This run uses the IHP SG13G2 PDK with a modified .lib file. The gates' delay, capacitance and power values were changed, so the results differ from those of the original IHP SG13G2. The other PDK files (.lef, .gds, wire RC) are unchanged.

<file path="config.mk">
export PLATFORM = ihp-sg13g2
export DESIGN_NAME = instr_encode
export DESIGN_NICKNAME = d
export VERILOG_FILES = /design/src/rtl/instr_encode.sv
export SDC_FILE = /design/constraint.sdc
export NUM_CORES = 1
export LEC_CHECK = 0
export ABC_AREA = 1
export BUFFER_PORTS_ARGS = -buffer_cell sg13g2_buf_2
export CAP_MARGIN = 20
export CORE_ASPECT_RATIO = 1.5
export CORE_MARGIN = 35
export CORE_UTILIZATION = 57
export DETAILED_ROUTE_END_ITERATION = 8
export LIB_FILES = /design/modified/sg13g2_stdcell_typ_1p20V_25C.lib
export MAX_ROUTING_LAYER = Metal4
export PLACE_DENSITY_LB_ADDON = 0.12
export RECOVER_POWER = 50
export SYNTH_ARGS = -nofsm -noshare
export SYNTH_HDL_FRONTEND = slang
export SYNTH_SLANG_ARGS = --single-unit
</file>
<file path="constraint.sdc">
create_clock -name clk -period 2.43 [get_ports clk]
set_input_delay 0.1215 -clock clk [delete_from_list [all_inputs] [get_ports clk]]
set_output_delay 0.1215 -clock clk [all_outputs]
set_load 0.02 [all_outputs]
</file>
<file path="src/rtl/instr_encode.sv">
// instr_encode: packs decoded LEGv8 fields (opcode, Rm, shamt, DT_address, Rn, Rd) into 32-bit
// instruction words and streams them with byte addresses through a 2-entry output buffer.
// The buffer holds a head entry (driven on out_*) and a tail entry (filled only when the head is
// stalled). Each accepted word advances a program address and an acceptance count. Once DEPTH
// words have been accepted, no further input is taken until restart or reset.
// Optional feature macro: OPCODE_CHECK_EN. When it is defined, opcodes outside the legal set
// complete the handshake but are dropped, and they set the sticky err flag.
module instr_encode #(
  parameter logic [31:0] BASE_ADDR = 32'h0000_0000,
  parameter int unsigned DEPTH     = 64,
  parameter int unsigned CNT_W     = 11
) (
  input  logic        clk,
  input  logic        reset_n,
  input  logic        restart,
  input  logic        in_valid,
  output logic        in_ready,
  input  logic [10:0] in_opcode,
  input  logic [4:0]  in_rm,
  input  logic [5:0]  in_shamt,
  input  logic [8:0]  in_address,
  input  logic [4:0]  in_rn,
  input  logic [4:0]  in_rd,
  output logic        out_valid,
  input  logic        out_ready,
  output logic [31:0] out_instr,
  output logic [31:0] out_addr,
  output logic        done,
  output logic        err
);

  localparam logic [10:0] OpStur = 11'h7C0;
  localparam logic [10:0] OpLdur = 11'h7C2;

  typedef enum logic [1:0] {StEmpty, StOne, StTwo} buf_state_e;

  buf_state_e        state_q;
  logic [31:0]       head_instr_q, head_addr_q;
  logic [31:0]       tail_instr_q, tail_addr_q;
  logic [31:0]       addr_q;
  logic [CNT_W-1:0]  cnt_q;

  logic [31:0] entry_d;
  logic        is_dfmt;
  logic        legal;
  logic        in_fire, out_fire, push;
  logic        cnt_full;

  // Pack the incoming field tuple; D-format ignores Rm and shamt.
  always_comb begin
    is_dfmt = (in_opcode == OpStur) || (in_opcode == OpLdur);
    if (is_dfmt) begin
      entry_d = {in_opcode, in_address, 2'b00, in_rn, in_rd};
    end else begin
      entry_d = {in_opcode, in_rm, in_shamt, in_rn, in_rd};
    end
  end

`ifdef OPCODE_CHECK_EN
  logic err_q;

  // Legal opcode set: ADD, SUB, AND, ORR, STUR, LDUR.
  always_comb begin
    unique case (in_opcode)
      11'h458, 11'h658, 11'h450, 11'h550, OpStur, OpLdur: legal = 1'b1;
      default:                                            legal = 1'b0;
    endcase
  end

  // Sticky illegal-opcode flag; only reset clears it, restart leaves it alone.
  always_ff @(posedge clk) begin
    if (!reset_n) begin
      err_q <= 1'b0;
    end else if (in_fire && !legal) begin
      err_q <= 1'b1;
    end
  end

  assign err = err_q;
`else
  assign legal = 1'b1;
  assign err   = 1'b0;
`endif

  // Handshake decode; in_ready depends only on state, count, restart and reset, never on
  // out_ready, so a full buffer refuses input even in a cycle where it is popped.
  always_comb begin
    cnt_full  = (cnt_q >= CNT_W'(DEPTH));
    in_ready  = reset_n && !restart && (state_q != StTwo) && !cnt_full;
    out_valid = (state_q != StEmpty);
    in_fire   = in_valid && in_ready;
    out_fire  = out_valid && out_ready;
    push      = in_fire && legal;
    done      = cnt_full && (state_q == StEmpty);
    out_instr = head_instr_q;
    out_addr  = head_addr_q;
  end

  // Buffer FSM plus program address / count; restart overrides every transfer.
  always_ff @(posedge clk) begin
    if (!reset_n) begin
      state_q      <= StEmpty;
      head_instr_q <= 32'h0;
      head_addr_q  <= 32'h0;
      tail_instr_q <= 32'h0;
      tail_addr_q  <= 32'h0;
      addr_q       <= BASE_ADDR;
      cnt_q        <= '0;
    end else if (restart) begin
      state_q <= StEmpty;
      addr_q  <= BASE_ADDR;
      cnt_q   <= '0;
    end else begin
      if (push) begin
        addr_q <= addr_q + 32'd4;
        cnt_q  <= cnt_q + 1'b1;
      end
      case (state_q)
        StEmpty: begin
          if (push) begin
            head_instr_q <= entry_d;
            head_addr_q  <= addr_q;
            state_q      <= StOne;
          end
        end
        StOne: begin
          if (push && out_fire) begin
            head_instr_q <= entry_d;
            head_addr_q  <= addr_q;
          end else if (push) begin
            tail_instr_q <= entry_d;
            tail_addr_q  <= addr_q;
            state_q      <= StTwo;
          end else if (out_fire) begin
            state_q <= StEmpty;
          end
        end
        StTwo: begin
          if (out_fire) begin
            head_instr_q <= tail_instr_q;
            head_addr_q  <= tail_addr_q;
            state_q      <= StOne;
          end
        end
        default: state_q <= StEmpty;
      endcase
    end
  end

endmodule

</file>
<file path="ihp-sg13g2_excerpts/config.mk">
# From ihp-sg13g2/config.mk (excerpt)
# The design's config.mk overrides what is set with ?=.
export DONT_USE_CELLS += \
sg13g2_lgcp_1 \
sg13g2_sighold \
sg13g2_slgcp_1 \
sg13g2_dfrbp_2
export IO_PLACER_V ?= Metal2
export IO_PLACER_H ?= Metal3
export CORE_MARGIN ?= 17.5
export PLACE_DENSITY ?= 0.65
export MIN_ROUTING_LAYER    ?= Metal2
export MAX_ROUTING_LAYER    ?= Metal5
</file>
<file path="ihp-sg13g2_excerpts/tech.lef">
# From ihp-sg13g2/lef/sg13g2_tech.lef (excerpt)
LAYER Metal2
  TYPE ROUTING ;
  DIRECTION VERTICAL ;
  PITCH 0.48 ;
  WIDTH 0.20 ;
END Metal2
LAYER Metal3
  TYPE ROUTING ;
  DIRECTION HORIZONTAL ;
  PITCH 0.42 ;
  WIDTH 0.20 ;
END Metal3
LAYER Metal4
  TYPE ROUTING ;
  DIRECTION VERTICAL ;
  PITCH 0.48 ;
  WIDTH 0.20 ;
END Metal4
LAYER Metal5
  TYPE ROUTING ;
  DIRECTION HORIZONTAL ;
  PITCH 0.42 ;
  WIDTH 0.20 ;
END Metal5
# From ihp-sg13g2/lef/sg13g2_stdcell.lef (excerpt)
SITE CoreSite
  CLASS CORE ;
  SIZE 0.48 BY 3.78 ;
END CoreSite
</file>
<file path="ihp-sg13g2_excerpts/setRC.tcl">
# From ihp-sg13g2/setRC.tcl (excerpt)
# Resistance in kohm and capacitance in pF, per um of wire. Final timing uses extracted values instead.
set_layer_rc -layer Metal2 -resistance 2.53519E-03 -capacitance 1.69121E-04
set_layer_rc -layer Metal3 -resistance 1.54329E-03 -capacitance 1.82832E-04
set_layer_rc -layer Metal4 -resistance 6.31424E-04 -capacitance 1.66454E-04
set_layer_rc -layer Metal5 -resistance 6.84051E-04 -capacitance 8.57431E-05
set_wire_rc -signal -resistance 2.07259E-03 -capacitance 1.73072E-04
set_wire_rc -clock -resistance 2.48603E-03 -capacitance 1.44812E-04
</file>
<file path="ihp-sg13g2_excerpts/modified/cells.lib">
/* modified .lib (not the original values) */
/* Excerpt of the modified library that the flow read. It holds, for a selection of cell families,
   the type with the most total area after synthesis of run 1. Some cells of the worst setup path
   after synthesis of run 1 are included. Some of that path's arcs have their delay table, with only
   the index points near the path's slews and loads. Further tables are examples, with their first
   few index points only. Other cells, attributes and tables are omitted. */
/* /design/modified/sg13g2_stdcell_typ_1p20V_25C.lib (modified) */
library (sg13g2_stdcell_typ_1p20V_25C) {
  delay_model : table_lookup;
  capacitive_load_unit (1,pf);
  leakage_power_unit : "1pW";
  time_unit : "1ns";
  voltage_unit : "1V";
  input_threshold_pct_fall : 50;
  input_threshold_pct_rise : 50;
  nom_voltage : 1.2;
  output_threshold_pct_fall : 50;
  output_threshold_pct_rise : 50;
  slew_lower_threshold_pct_fall : 20;
  slew_lower_threshold_pct_rise : 20;
  slew_upper_threshold_pct_fall : 80;
  slew_upper_threshold_pct_rise : 80;
  power_lut_template (POWER_7x7ds1) {
    variable_1 : input_transition_time;
    variable_2 : total_output_net_capacitance;
  }
  lu_table_template (TIMING_DELAY_7x7ds1) {
    variable_1 : input_net_transition;
    variable_2 : total_output_net_capacitance;
  }
  power_lut_template (passive_POWER_7x1ds1) {
    variable_1 : input_transition_time;
  }
  cell (sg13g2_a21oi_1) {
    area : 9.072;
    cell_leakage_power : 46.9356;
    pin (Y) {
      direction : "output";
      function : "!((A1*A2)+B1)";
      timing () {
        related_pin : "A1";
        timing_sense : negative_unate;
        timing_type : combinational;
        cell_rise (TIMING_DELAY_7x7ds1) {
          index_1 ("0.0186, 0.0966, 0.174");
          index_2 ("0.001, 0.0234");
          values ( \
            "0.0403428, 0.153685", \
            "0.0624771, 0.181599", \
            "0.0745935, 0.205069" \
          );
        }
      }
      internal_power () {
        related_pin : "B1";
        rise_power (POWER_7x7ds1) {
          index_1 ("0.0186, 0.0966");
          index_2 ("0.001, 0.0234, 0.039");
          values ( \
            "0.00185202, 0.00222153, 0.00218744", \
            "0.00180293, 0.00201601, 0.00205567" \
          );
        }
      }
    }
    pin (A1) {
      direction : "input";
      capacitance : 0.00304406;
    }
    pin (A2) {
      direction : "input";
      capacitance : 0.00307998;
    }
    pin (B1) {
      direction : "input";
      capacitance : 0.00290707;
    }
  }
  cell (sg13g2_and3_1) {
    area : 12.7008;
    cell_leakage_power : 98.2635;
    pin (X) {
      direction : "output";
      function : "(A*B*C)";
      timing () {
        related_pin : "A";
        timing_sense : positive_unate;
        timing_type : combinational;
        cell_rise (TIMING_DELAY_7x7ds1) {
          index_1 ("0.0186, 0.0966, 0.174");
          index_2 ("0.001, 0.0234");
          values ( \
            "0.0934964, 0.172128", \
            "0.126568, 0.205731", \
            "0.150643, 0.231402" \
          );
        }
      }
    }
    pin (A) {
      direction : "input";
      capacitance : 0.00258643;
    }
    pin (B) {
      direction : "input";
      capacitance : 0.0025647;
    }
    pin (C) {
      direction : "input";
      capacitance : 0.00257293;
    }
  }
  cell (sg13g2_buf_1) {
    area : 7.2576;
    cell_leakage_power : 43.0236;
    pin (X) {
      direction : "output";
      function : "A";
      timing () {
        related_pin : "A";
        timing_sense : positive_unate;
        timing_type : combinational;
        cell_rise (TIMING_DELAY_7x7ds1) {
          index_1 ("0.0186, 0.0966, 0.174");
          index_2 ("0.001, 0.0234, 0.039");
          values ( \
            "0.0402577, 0.0934052, 0.128702", \
            "0.0672092, 0.120875, 0.156229", \
            "0.0840683, 0.138331, 0.173618" \
          );
        }
      }
    }
    pin (A) {
      direction : "input";
      capacitance : 0.00217285;
    }
  }
  cell (sg13g2_dfrbpq_1) {
    area : 48.9888;
    cell_leakage_power : 352.256;
    pin (Q) {
      direction : "output";
      function : "IQ";
      timing () {
        related_pin : "CLK";
        timing_sense : non_unate;
        timing_type : rising_edge;
        cell_rise (TIMING_DELAY_7x7ds1) {
          index_1 ("0.0186, 0.0966, 0.174");
          index_2 ("0.001, 0.0234");
          values ( \
            "0.167254, 0.237065", \
            "0.207455, 0.277881", \
            "0.234921, 0.305218" \
          );
        }
      }
    }
    pin (CLK) {
      direction : "input";
      capacitance : 0.00276968;
      internal_power () {
        rise_power (passive_POWER_7x1ds1) {
          index_1 ("0.0186, 0.0966, 0.174");
          values ( \
            "0.00850604, 0.00820859, 0.00822891" \
          );
        }
      }
    }
    pin (D) {
      direction : "input";
      capacitance : 0.00141962;
    }
    pin (RESET_B) {
      direction : "input";
      capacitance : 0.00508666;
    }
    ff (IQ,IQN) {
      clear : "RESET_B'";
      clocked_on : "CLK";
      next_state : "D";
    }
  }
  cell (sg13g2_inv_1) {
    area : 5.4432;
    cell_leakage_power : 44.1022;
    pin (Y) {
      direction : "output";
      function : "!(A)";
    }
    pin (A) {
      direction : "input";
      capacitance : 0.00324022;
    }
  }
  cell (sg13g2_inv_2) {
    area : 7.2576;
    pin (Y) {
      direction : "output";
      function : "!(A)";
      timing () {
        related_pin : "A";
        timing_sense : negative_unate;
        timing_type : combinational;
        cell_fall (TIMING_DELAY_7x7ds1) {
          index_1 ("0.0186, 0.0966");
          index_2 ("0.001, 0.0468, 0.078");
          values ( \
            "0.0224936, 0.093167, 0.138003", \
            "0.0444835, 0.152424, 0.201552" \
          );
        }
      }
    }
    pin (A) {
      direction : "input";
      capacitance : 0.00641261;
    }
  }
  cell (sg13g2_nand2_1) {
    area : 7.2576;
    cell_leakage_power : 38.1854;
    pin (Y) {
      direction : "output";
      function : "!(A*B)";
    }
    pin (A) {
      direction : "input";
      capacitance : 0.00415574;
    }
    pin (B) {
      direction : "input";
      capacitance : 0.00428849;
    }
  }
  cell (sg13g2_nand2_2) {
    area : 10.8864;
    pin (Y) {
      direction : "output";
      function : "!(A*B)";
      timing () {
        related_pin : "A";
        timing_sense : negative_unate;
        timing_type : combinational;
        cell_rise (TIMING_DELAY_7x7ds1) {
          index_1 ("0.0186, 0.0966");
          index_2 ("0.001, 0.0468");
          values ( \
            "0.0202404, 0.0858262", \
            "0.0385822, 0.128058" \
          );
        }
      }
    }
    pin (A) {
      direction : "input";
      capacitance : 0.00805193;
    }
    pin (B) {
      direction : "input";
      capacitance : 0.00822691;
    }
  }
  cell (sg13g2_nor2_1) {
    area : 7.2576;
    cell_leakage_power : 37.3156;
    pin (Y) {
      direction : "output";
      function : "!(A+B)";
      timing () {
        related_pin : "B";
        timing_sense : negative_unate;
        timing_type : combinational;
        cell_fall (TIMING_DELAY_7x7ds1) {
          index_1 ("0.0186, 0.0966");
          index_2 ("0.001, 0.0234");
          values ( \
            "0.0168928, 0.0567803", \
            "0.0332613, 0.0922314" \
          );
        }
      }
    }
    pin (A) {
      direction : "input";
      capacitance : 0.00374004;
    }
    pin (B) {
      direction : "input";
      capacitance : 0.00359044;
    }
  }
  cell (sg13g2_o21ai_1) {
    area : 9.072;
    cell_leakage_power : 93.7136;
    pin (Y) {
      direction : "output";
      function : "!((A1+A2)*B1)";
      timing () {
        related_pin : "A1";
        timing_sense : negative_unate;
        timing_type : combinational;
        cell_rise (TIMING_DELAY_7x7ds1) {
          index_1 ("0.0186, 0.0966");
          index_2 ("0.001, 0.0234, 0.039");
          values ( \
            "0.0534732, 0.178902, 0.264787", \
            "0.0762786, 0.204826, 0.290938" \
          );
        }
      }
      internal_power () {
        related_pin : "B1";
        rise_power (POWER_7x7ds1) {
          index_1 ("0.0186, 0.0966, 0.174");
          index_2 ("0.001, 0.0234");
          values ( \
            "0.00176066, 0.00229458", \
            "0.00160122, 0.0020492", \
            "0.00175537, 0.00189881" \
          );
        }
      }
    }
    pin (A1) {
      direction : "input";
      capacitance : 0.00431558;
    }
    pin (A2) {
      direction : "input";
      capacitance : 0.00427597;
    }
    pin (B1) {
      direction : "input";
      capacitance : 0.00410833;
    }
  }
  cell (sg13g2_tiehi) {
    area : 7.2576;
    cell_leakage_power : 24.9684;
    pin (L_HI) {
      direction : "output";
      function : "1";
    }
  }
  cell (sg13g2_xnor2_1) {
    area : 14.5152;
    cell_leakage_power : 116.86;
    pin (Y) {
      direction : "output";
      function : "!(A^B)";
      timing () {
        related_pin : "A";
        timing_sense : non_unate;
        timing_type : combinational;
        cell_rise (TIMING_DELAY_7x7ds1) {
          index_1 ("0.0186, 0.0966");
          index_2 ("0.001, 0.0234");
          values ( \
            "0.0386212, 0.132355", \
            "0.0581758, 0.155194" \
          );
        }
      }
    }
    pin (A) {
      direction : "input";
      capacitance : 0.00663371;
    }
    pin (B) {
      direction : "input";
      capacitance : 0.00600421;
    }
  }
}
</file>
(results with the modified .lib)
Use of the excerpt's cells after synthesis of run 1
Instances and area
  dfrbpq_1: number 167, total area 8181.1 µm²
  a21oi_1: number 192, total area 1741.8 µm²
  o21ai_1: number 115, total area 1043.3 µm²
  nor2_1: number 126, total area 914.5 µm²
  buf_1: number 60, total area 435.5 µm²
  inv_1: number 72, total area 391.9 µm²
  nand2_1: number 17, total area 123.4 µm²
  nand2_2: number 5, total area 54.4 µm²
  inv_2: number 3, total area 21.8 µm²
  xnor2_1: number 1, total area 14.5 µm²
  and3_1: number 1, total area 12.7 µm²
  tiehi: number 1, total area 7.3 µm²
  types not in the excerpt (13): number 104, total area 1065.0 µm²
  all cells: number 864, total area 14007.1 µm²

Cell delays on the worst setup path before layout of run 1
OpenSTA, ideal clock, no wires.
Launch
  kind: reg-to-reg
  clock arrival at the launching flip-flop: 0.0000 ns
Arc by arc
  dfrbpq_1: pins CLK -> Q, edges rise -> rise, input transition 0.0000 ns, load 0.0102 pF, arc delay 0.1863 ns, arrival at the output 0.1863 ns
  inv_2: pins A -> Y, edges rise -> fall, input transition 0.0562 ns, load 0.0172 pF, arc delay 0.0644 ns, arrival at the output 0.2507 ns
  nand2_2: pins A -> Y, edges fall -> rise, input transition 0.0496 ns, load 0.0322 pF, arc delay 0.0786 ns, arrival at the output 0.3294 ns
  nand2_2: pins A -> Y, edges rise -> fall, input transition 0.0827 ns, load 0.0108 pF, arc delay 0.0695 ns, arrival at the output 0.3989 ns
  nor3_2: pins B -> Y, edges fall -> rise, input transition 0.0544 ns, load 0.0300 pF, arc delay 0.1593 ns, arrival at the output 0.5582 ns
  nand3_1: pins A -> Y, edges rise -> fall, input transition 0.1721 ns, load 0.0202 pF, arc delay 0.2257 ns, arrival at the output 0.7839 ns
  nor4_2: pins D -> Y, edges fall -> rise, input transition 0.2001 ns, load 0.0155 pF, arc delay 0.1554 ns, arrival at the output 0.9393 ns
  nand2_2: pins A -> Y, edges rise -> fall, input transition 0.1597 ns, load 0.0167 pF, arc delay 0.1056 ns, arrival at the output 1.0449 ns
  nor3_2: pins C -> Y, edges fall -> rise, input transition 0.0824 ns, load 0.0156 pF, arc delay 0.1023 ns, arrival at the output 1.1471 ns
  nand2_2: pins A -> Y, edges rise -> fall, input transition 0.1073 ns, load 0.0169 pF, arc delay 0.0925 ns, arrival at the output 1.2396 ns
  nor2_2: pins B -> Y, edges fall -> rise, input transition 0.0741 ns, load 0.0156 pF, arc delay 0.0741 ns, arrival at the output 1.3137 ns
  nand2_2: pins A -> Y, edges rise -> fall, input transition 0.0682 ns, load 0.0230 pF, arc delay 0.0948 ns, arrival at the output 1.4085 ns
  nor3_2: pins C -> Y, edges fall -> rise, input transition 0.0866 ns, load 0.0074 pF, arc delay 0.0740 ns, arrival at the output 1.4826 ns
  nor2_1: pins B -> Y, edges rise -> fall, input transition 0.0709 ns, load 0.0066 pF, arc delay 0.0412 ns, arrival at the output 1.5237 ns
  nor3_2: pins C -> Y, edges fall -> rise, input transition 0.0290 ns, load 0.0014 pF, arc delay 0.0395 ns, arrival at the output 1.5632 ns
At the end point
  data arrival time: 1.5632 ns
  required time: 2.2994 ns
  path slack: 0.7363 ns

(results with the modified .lib)
==> impl_metrics.py, run 1 <==
metrics = {
    "pwr": {
        "finalPower_mw": 6.10,
        "seqPwrFrac_pct": 48.2,
        "irDropWorstVdd_v": 0.00618,
        "power.net_switching_mw": 1.05,
        "power.density_nw_per_um2": 342,
        "netSwitchingFraction_pct": 17.3,
        "p_int_mw": 5.05,
        "clkPwrFrac_pct": 47.8,
        "leakage_nw": 231,
        "power_frac_comb_pct": 4.0,
    },
    "drt": {
        "firstDrtPassIters": 4,
        "via_count": 6647,
        "drt_iter0_markers": 289,
        "wl_per_cell_um": 22.8,
        "wl_um": 27900,
        "drc": 0,
        "antenna_left": 0,
        "viasPerCell": 5.42,
    },
    "synth": {
        "ys_seq_area_share_pct": 58.4,
        "synth_most_common_cell": "a21oi_1",
        "synthCells": 864,
        "yosysUniqueCellTypes": 25,
        "synth-seq-cells": 167,
        "synth.top_cells.by_count": "192 x a21oi_1, 167 x dfrbpq_1, 126 x nor2_1, 115 x o21ai_1, 72 x inv_1",
        "synth_warnings": 1,
        "syn_area_per_cell_sq_um": 16.2,
        "netlist_top_cells_area": "dfrbpq_1 58%, a21oi_1 12%, o21ai_1 7.4%, nor2_1 6.5%, buf_1 3.1%",
        "yosysTopAreaCell": "dfrbpq_1",
        "syn_area_sq_um": 14000,
        "synth_top_area_share_pct": 58.4,
        "synth_flop_cell": "dfrbpq_1",
    },
    "worst_setup_path": {
        "path_cells": "buf_1, inv_1, nor2_1, nand2_2, nor3_2, nand3_1, nor4_2, nand2_1, nor3_2, nand2_2, nor2_2, nand2_2, nor3_2, nor2_1, nor3_2",
        "reg2reg_from": "state_q[0]",
        "critPathKind": "in -> reg",
        "cp-end-kind": "flop",
        "cp_max_fo": 8,
        "crit_top_cell": "nor3_2",
        "r2r_end": "addr_q[27]",
        "crit_path_start_kind": "input port",
        "r2r_slack_ns": 0.43,
        "slowest_stage": "nand3_1",
        "arrival_ns": 2.22,
        "critical_path_required_ns": 2.58,
        "critical_path.max_stage_delay_ns": 0.28,
        "r2r_cells": 14,
    },
    "worst_hold_path": {
        "hp-class": "in -> reg",
        "whs_path_depth": 3,
        "hp-start": "in_rd[3]",
        "min_to": "tail_instr_q[3]",
    },
    "sta": {
        "final.min_clock_period_ns": 2.07,
        "slew_viol_final": 0,
        "finalHoldViolCount": 0,
        "slew_headroom_pct": 80.4,
        "tightest_slew_ns": 0.492,
        "setup_tns_ns": 0,
        "setup_viol": 0,
        "setup_ws_ns": 0.360,
        "fin_skew_ns": 0.00757,
        "fmax_mhz": 483,
        "rsz0062_at_grt": "no",
        "drv_fanout": 1,
        "fin_crit_sh_pct": 85.2,
    },
    "cts": {
        "clkTransAtPathRegs_ns": 0.02,
        "numClockSinks": 167,
        "ctsHtreeMaxLevel": 5,
        "cts_resized": 0,
        "worst_skew_pair.late_latency_ns": 0.28,
        "root_buffer": "buf_8",
        "tritoncts": "built",
        "cts_buffers": 49,
        "clk_path_buf_depth": 3,
    },
    "placed_design": {
        "dp_cells": 1169,
        "dp_hpwl_um": 22000,
        "pre_cts_slack_ns": 0.436,
        "place.gp.congestion": 0.650,
        "port_buffers": 110,
    },
    "flow_run": {
        "maxCapViolCount": 0,
    },
    "floorplanning": {
        "core_sq_um": 24100,
        "taps": 0,
        "io_pins": 114,
        "dieHeight_um": 262,
        "row_count": 50,
        "initial_core_util_pct": 58.0,
        "dieArea_sq_um": 51900,
        "die_w_um": 198,
    },
    "global_routing": {
        "grt_use_total_pct": 9.88,
        "grt_max_degree": 17,
        "overflow": 0,
        "grt_pass1_wl_um": 43700,
        "grt_pass1_vias": 6851,
        "grt_antenna_before_repair": 0,
    },
    "finish": {
        "layout.cells.non_filler": 1226,
        "n_antenna_cell": 0,
        "final_net_count": 1267,
        "area_growth_pct": 27.3,
        "layout-drive-gt1-share_pct": 9.05,
        "final_core_util_pct": 73.9,
    },
    "status": {
        "violations": "max-fanout violations",
        "status": "complete, but fails checks",
    },
}
[worst max-delay path, delay by kind of cell]
kind / cells / cell delay [ns]
buffers and inverters: 2 / 0.36
and+or+nand+nor: 13 / 1.75
[registers in the layout (all words and copies together) (netlist names)]
signal,flops
out_addr,30
out_instr,32
tail_addr_q,30
cnt_q,11
addr_q,30
state_q,2
tail_instr_q,32
[power by group through the flow]
stage	Sequential [mW]	Clock, mW	Combinational, mW
5_1_grt	2.94	3.08	0.278
3_5_place_dp	2.96	0	0.254
3_3_place_gp	2.96	0	0.251
6_report	2.94	2.92	0.247
2_1_floorplan	2.98	0	0.125
4_1_cts	2.94	2.95	0.257
[logic make-up after synthesis]
kind of cell | after synthesis | share of synthesized area [%]
buffers and inverters | 137 | 6.36
AO/OA/AOI/OAI | 309 | 20.0
other | 2 | 0.104
XOR/XNOR | 1 | 0.104
flip-flops | 167 | 58.4
AND/OR/NAND/NOR | 248 | 15.0
[cell usage in the layout, fill, tap and decap left out, types with 2 or more instances in the layout]
| cell | instances |
|---|---|
| nand4_1 | 4 |
| nor3_2 | 5 |
| buf_8 | 33 |
| nor2_2 | 2 |
| inv_1 | 80 |
| o21ai_1 | 115 |
| buf_1 | 153 |
| a21oi_1 | 192 |
| nor4_2 | 3 |
| nor3_1 | 46 |
| dfrbpq_1 | 167 |
| buf_16 | 16 |
| nor4_1 | 5 |
| nand2_2 | 4 |
| inv_2 | 3 |
| a22oi_1 | 2 |
| nand2_1 | 18 |
| nor2_1 | 127 |
| tielo | 3 |
| nand3_1 | 6 |
| nor2b_1 | 26 |
| tiehi | 167 |
| buf_2 | 45 |
[per-stage QoR]
step,hold WS [ns],cell area [sq um]
global placement,0.268,16400
global route,0.000286,17800
floorplan,0.234,15200
detailed placement,0.269,16400
finish,0.0224,17800
CTS,0.00171,18000
[final cells by class]
cell class | instances | area (sq um)
Fill cell | 1154 | 6310
Inverter | 76 | 419
Timing Repair Buffer | 199 | 1530
Tie cell | 170 | 1230
Multi-Input combinational cell | 558 | 4910
Clock inverter | 7 | 38.1
Clock buffer | 49 | 1500
Sequential cell | 167 | 8180
[per-layer routing]
metal	routed length [um]	GRT usage, %	vias up
Metal3	11400	10.3	100
Metal4	879	0.234	0
Metal1	-	-	3594
Metal2	15600	19.0	2953
Metal5	0	-	-
[timing repair]
item | 4_1_cts | 5_1_grt
hold buffers | 1 | 0
hold endpoints to repair | 1 | 0
setup buffers | 0 | 0
[worst max-delay path by stage]
stage,slack (ns),cells past startpoint,start,endpoint
CTS,0.48,13,state_q[0],tail_addr_q[14]
floorplan,0.74,14,state_q[0],addr_q[27]
global route,0.16,14,reset_n,tail_instr_q[18]
detailed placement,0.44,14,reset_n,tail_instr_q[20]
finish,0.36,15,reset_n,addr_q[27]
global placement,0.50,15,reset_n,out_addr[26]
Power figures use the tool's default switching activity.
==> run 2, diff against run 1 <==
--- a/config.mk
+++ b/config.mk
@@ -10,7 +10,8 @@
 export CAP_MARGIN = 20
 export CORE_ASPECT_RATIO = 1.5
 export CORE_MARGIN = 35
-export CORE_UTILIZATION = 57
+export CORE_UTILIZATION = 58
+export CTS_BUF_LIST = sg13g2_buf_2 sg13g2_buf_4 sg13g2_buf_8
 export DETAILED_ROUTE_END_ITERATION = 8
 export LIB_FILES = /design/modified/sg13g2_stdcell_typ_1p20V_25C.lib
 export MAX_ROUTING_LAYER = Metal4
(results with the modified .lib)
==> impl_metrics.py, run 2 (synthesis gave the netlist of run 1 again) <==
metrics = {
    "cts": {
        "cts_buffers": 49,
        "clkTransAtPathRegs_ns": 0.02,
        "tritoncts": "built",
        "clk_path_buf_depth": 3,
        "ctsHtreeMaxLevel": 5,
        "postCtsHoldBufs": 0,
        "worst_skew_pair.late_latency_ns": 0.23,
        "numClockSinks": 167,
        "cts_resized": 0,
        "root_buffer": "buf_8",
        "post_cts.repair.setup_buffers": 0,
    },
    "worst_setup_path": {
        "crit_path_start_kind": "flop",
        "arrival_ns": 2.20,
        "critical_path_required_ns": 2.52,
        "cp-end-kind": "flop",
        "r2r_slack_ns": 0.32,
        "reg2reg_from": "cnt_q[8]",
        "r2r_end": "tail_addr_q[20]",
        "cp_max_fo": 8,
        "critPathKind": "reg -> reg",
        "cp-startpoint": "cnt_q[8]",
        "r2r_cells": 11,
    },
    "sta": {
        "tightest_slew_ns": 0.465,
        "slew_viol_final": 0,
        "rsz0062_at_grt": "no",
        "drv_fanout": 1,
        "finalHoldViolCount": 0,
        "setup_viol": 0,
        "setup_tns_ns": 0,
        "fin_skew_ns": 0.00903,
        "fmax_mhz": 474,
        "slew_headroom_pct": 81.5,
        "final.min_clock_period_ns": 2.11,
        "fin_crit_sh_pct": 86.8,
    },
    "worst_hold_path": {
        "hp-start": "in_shamt[0]",
        "whs_path_depth": 3,
        "min_to": "tail_instr_q[10]",
        "hp-class": "in -> reg",
    },
    "finish": {
        "final_common_cell": "a21oi_1",
        "multi_input_area_sq_um": 4910,
        "n_antenna_cell": 0,
        "final_cell_mix": "192 x a21oi_1, 167 x dfrbpq_1, 167 x tiehi",
        "final_net_count": 1268,
        "final_core_util_pct": 74.5,
        "area_growth_pct": 24.8,
        "fillCellCount": 1078,
        "seq_area_sq_um": 8180,
        "layout-drive-gt1-share_pct": 8.96,
    },
    "status": {
        "status": "complete, but fails checks",
        "violations": "max-fanout violations",
    },
    "global_routing": {
        "overflow": 0,
        "grt_pass1_vias": 6709,
        "grt_max_degree": 17,
        "grt_pass1_wl_um": 43800,
        "grt_use_total_pct": 9.93,
        "grt_antenna_before_repair": 0,
    },
    "floorplanning": {
        "io_pins": 114,
        "dieArea_sq_um": 51300,
        "die_w_um": 197,
        "dieHeight_um": 260,
        "initial_core_util_pct": 59.7,
        "row_count": 49,
        "core_sq_um": 23500,
        "taps": 0,
    },
    "pwr": {
        "leakage_nw": 222,
        "irDropWorstVdd_v": 0.00475,
        "finalPower_mw": 5.54,
        "power.density_nw_per_um2": 317,
    },
    "placed_design": {
        "port_buffers": 110,
        "dp_hpwl_um": 22100,
        "place.gp.congestion": 0.666,
    },
    "drt": {
        "antenna_left": 0,
        "drc": 0,
        "via_count": 6654,
        "firstDrtPassIters": 4,
        "viasPerCell": 5.42,
        "drt_iter0_markers": 394,
        "wl_per_cell_um": 22.8,
        "wl_um": 28000,
    },
    "flow_run": {
        "maxCapViolCount": 0,
    },
}
-- run 2: cell count changes in the layout (fill, tap and decap cells not counted), sizes merged --
cell         before  now
buf             247  249
dlygate4sd3       1    0
-- run 2: worst max-delay path by stage --
| stage | end | slack (ns) | cells past startpoint |
|---|---|---|---|
| 6_report | tail_addr_q[20] | 0.32 | 11 |
| 5_1_grt | tail_addr_q[20] | 0.15 | 11 |
| 4_1_cts | tail_addr_q[20] | 0.40 | 11 |
| 3_5_place_dp | tail_addr_q[20] | 0.38 | 13 |
| 3_3_place_gp | addr_q[27] | 0.52 | 15 |
| 2_1_floorplan | addr_q[27] | 0.74 | 14 |
-- run 2: area by class of cell --
type | count | area share, %
tie | 170 | 7.06
timing repair buffer | 200 | 8.76
clock buffer | 49 | 6.61
multi-input combinational | 558 | 28.1
clock inverter | 7 | 0.218
inverter | 76 | 2.46
sequential | 167 | 46.8
-- run 2: per-layer routing --
metal,vias to the layer above,wire (um),GRT usage [%]
Metal1,3598,-,-
Metal2,2964,16200,19.3
Metal3,92,11300,10.4
Metal4,0,430,0
Metal5,-,0,-
-- run 2: through the flow --
stage               cell area, sq um  instances  hold slack [ns]  setup slack (ns)
CTS                            17600       1227           0.0387             0.401
finish                         17500       1227           0.0657             0.321
detailed placement             16400       1171            0.271             0.377
global placement               16400       1171            0.268             0.525
floorplan                      15200       1032            0.234             0.736
global route                   17500       1227           0.0447             0.148
-- run 2: report_power, final --
group | internal (mW) | switching (mW)
clock | 1.56 | 0.795
sequential | 2.92 | 0.0174
combinational | 0.0746 | 0.174
-- run 2: critical path: stages, from the launching register on --
cell	delay (ns)
dfrbpq_1	0.19
nor3_1	0.12
nand2_1	0.15
nor3_2	0.19
inv_1	0.20
nor2b_1	0.10
nand2_1	0.19
inv_1	0.31
buf_1	0.20
buf_1	0.17
o21ai_1	0.06
a21oi_1	0.07
==> run 3, diff against run 2 <==
--- a/config.mk
+++ b/config.mk
@@ -10,7 +10,7 @@
 export CAP_MARGIN = 20
 export CORE_ASPECT_RATIO = 1.5
 export CORE_MARGIN = 35
-export CORE_UTILIZATION = 58
+export CORE_UTILIZATION = 40
 export CTS_BUF_LIST = sg13g2_buf_2 sg13g2_buf_4 sg13g2_buf_8
 export DETAILED_ROUTE_END_ITERATION = 8
 export LIB_FILES = /design/modified/sg13g2_stdcell_typ_1p20V_25C.lib
(results with the modified .lib)
==> impl_metrics.py, run 3 (synthesis gave the netlist of run 1 again) <==
metrics = {
    "status": {
        "status": "complete, but fails checks",
        "violations": "max-fanout violations",
    },
    "placed_design": {
        "postPlaceCellArea_sq_um": 16400,
        "place.gp.congestion": 0.649,
        "dp_hpwl_um": 22200,
        "pre_cts_slack_ns": 0.356,
        "port_buffers": 110,
    },
    "worst_setup_path": {
        "critical_path_required_ns": 2.53,
        "arrival_ns": 2.17,
        "r2r_slack_ns": 0.40,
        "cp-startpoint": "reset_n",
        "cp_max_fo": 8,
        "crit_path_start_kind": "input port",
        "r2r_end": "tail_instr_q[23]",
        "reg2reg_from": "cnt_q[9]",
        "r2r_cells": 12,
        "critPathKind": "in -> reg",
        "cp-end-kind": "flop",
    },
    "sta": {
        "setup_ws_ns": 0.364,
        "fmax_mhz": 484,
        "slew_headroom_pct": 78.1,
        "drv_fanout": 1,
        "slew_viol_final": 0,
        "final.min_clock_period_ns": 2.07,
        "tightest_slew_ns": 0.549,
        "setup_viol": 0,
        "rsz0062_at_grt": "no",
        "setup_tns_ns": 0,
        "fin_skew_ns": 0.00835,
        "fin_crit_sh_pct": 85.0,
        "finalHoldViolCount": 0,
    },
    "finish": {
        "finalInstanceArea_sq_um": 17500,
        "final_core_util_pct": 51.3,
        "final_net_count": 1265,
        "area_growth_pct": 24.6,
        "final_common_cell": "a21oi_1",
        "layout-drive-gt1-share_pct": 9.31,
        "n_antenna_cell": 0,
        "final_cell_mix": "192 x a21oi_1, 167 x dfrbpq_1, 167 x tiehi",
    },
    "cts": {
        "post_cts.repair.setup_buffers": 0,
        "ctsHtreeMaxLevel": 5,
        "numClockSinks": 167,
        "worst_skew_pair.late_latency_ns": 0.24,
        "postCtsHoldBufs": 0,
        "clk_path_buf_depth": 3,
        "root_buffer": "buf_8",
        "cts_buffers": 49,
        "tritoncts": "built",
        "clkTransAtPathRegs_ns": 0.02,
        "cts_resized": 0,
    },
    "drt": {
        "viasPerCell": 5.20,
        "route.metal3.wl_um": 11900,
        "antenna_left": 0,
        "wl_metal4_um": 114,
        "via_count": 6363,
        "firstDrtPassIters": 4,
        "drt_iter0_markers": 226,
        "drc": 0,
        "wl_per_cell_um": 22.8,
        "wl_um": 27900,
        "dr.max_layer_used": "Metal4",
        "wl_metal2_um": 15900,
    },
    "worst_hold_path": {
        "whs_path_depth": 3,
        "hp-start": "reset_n",
        "min_to": "out_instr[2]",
        "hp-class": "in -> reg",
    },
    "global_routing": {
        "grt_antenna_before_repair": 0,
        "grt_pass1_wl_um": 42900,
        "grt_pass1_vias": 6578,
        "grt_use_total_pct": 7.69,
        "overflow": 0,
        "grt_max_degree": 17,
    },
    "floorplanning": {
        "die_w_um": 223,
        "initial_core_util_pct": 41.1,
        "row_count": 59,
        "io_pins": 114,
        "dieHeight_um": 299,
        "core_sq_um": 34000,
        "taps": 0,
        "dieArea_sq_um": 66700,
    },
    "pwr": {
        "finalPower_mw": 5.56,
        "leakage_nw": 498,
        "irDropWorstVdd_v": 0.00286,
        "power.density_nw_per_um2": 318,
    },
    "flow_run": {
        "maxCapViolCount": 0,
    },
}
==> run 3: how the worst max path moves through the flow <==
stage	to	slack, ns	cells after the start
2_1_floorplan	addr_q[27]	0.74	14
3_3_place_gp	tail_instr_q[24]	0.42	14
3_5_place_dp	tail_instr_q[22]	0.36	14
4_1_cts	tail_instr_q[23]	0.39	12
5_1_grt	tail_instr_q[23]	0.1	14
6_report	tail_instr_q[23]	0.36	14
==> run 3: cell type report <==
type	instances	area (sq um)
Clock buffer	49	1160
Sequential cell	167	8180
Inverter	76	419
Timing Repair Buffer	197	1520
Fill cell	1992	16600
Tie cell	170	1230
Clock inverter	7	38.1
Multi-Input combinational cell	558	4910
==> run 3: where the power goes <==
part | internal, mW | switching [mW]
Sequential | 2.92 | 0.0170
Clock | 1.56 | 0.817
Combinational | 0.0741 | 0.168
==> run 3: metrics by stage <==
step / cells / hold slack (ns)
after global routing: 1224 / 0.0382
final: 1224 / 0.0620
after detailed placement: 1168 / 0.269
after CTS: 1224 / 0.0477
after floorplan: 1032 / 0.234
after global placement: 1168 / 0.268
==> run 3: worst max-delay path, cell delays in order <==
cell and delay [ns]:
buf_1 0.08, inv_1 0.17, nor2_1 0.23, nand2_2 0.11, nor3_2 0.20, inv_2 0.13
nor2b_1 0.08, nand2_1 0.19, inv_1 0.28, buf_2 0.14, buf_1 0.14, buf_1 0.17
o21ai_1 0.07, a21oi_1 0.05
==> run 3: layer usage <==
metal / vias to the layer above / GRT usage [%]
Metal1: 3584 / -
Metal2: 2747 / 14.1
Metal3: 32 / 8.69
Metal4: 0 / 0
Metal5: - / -
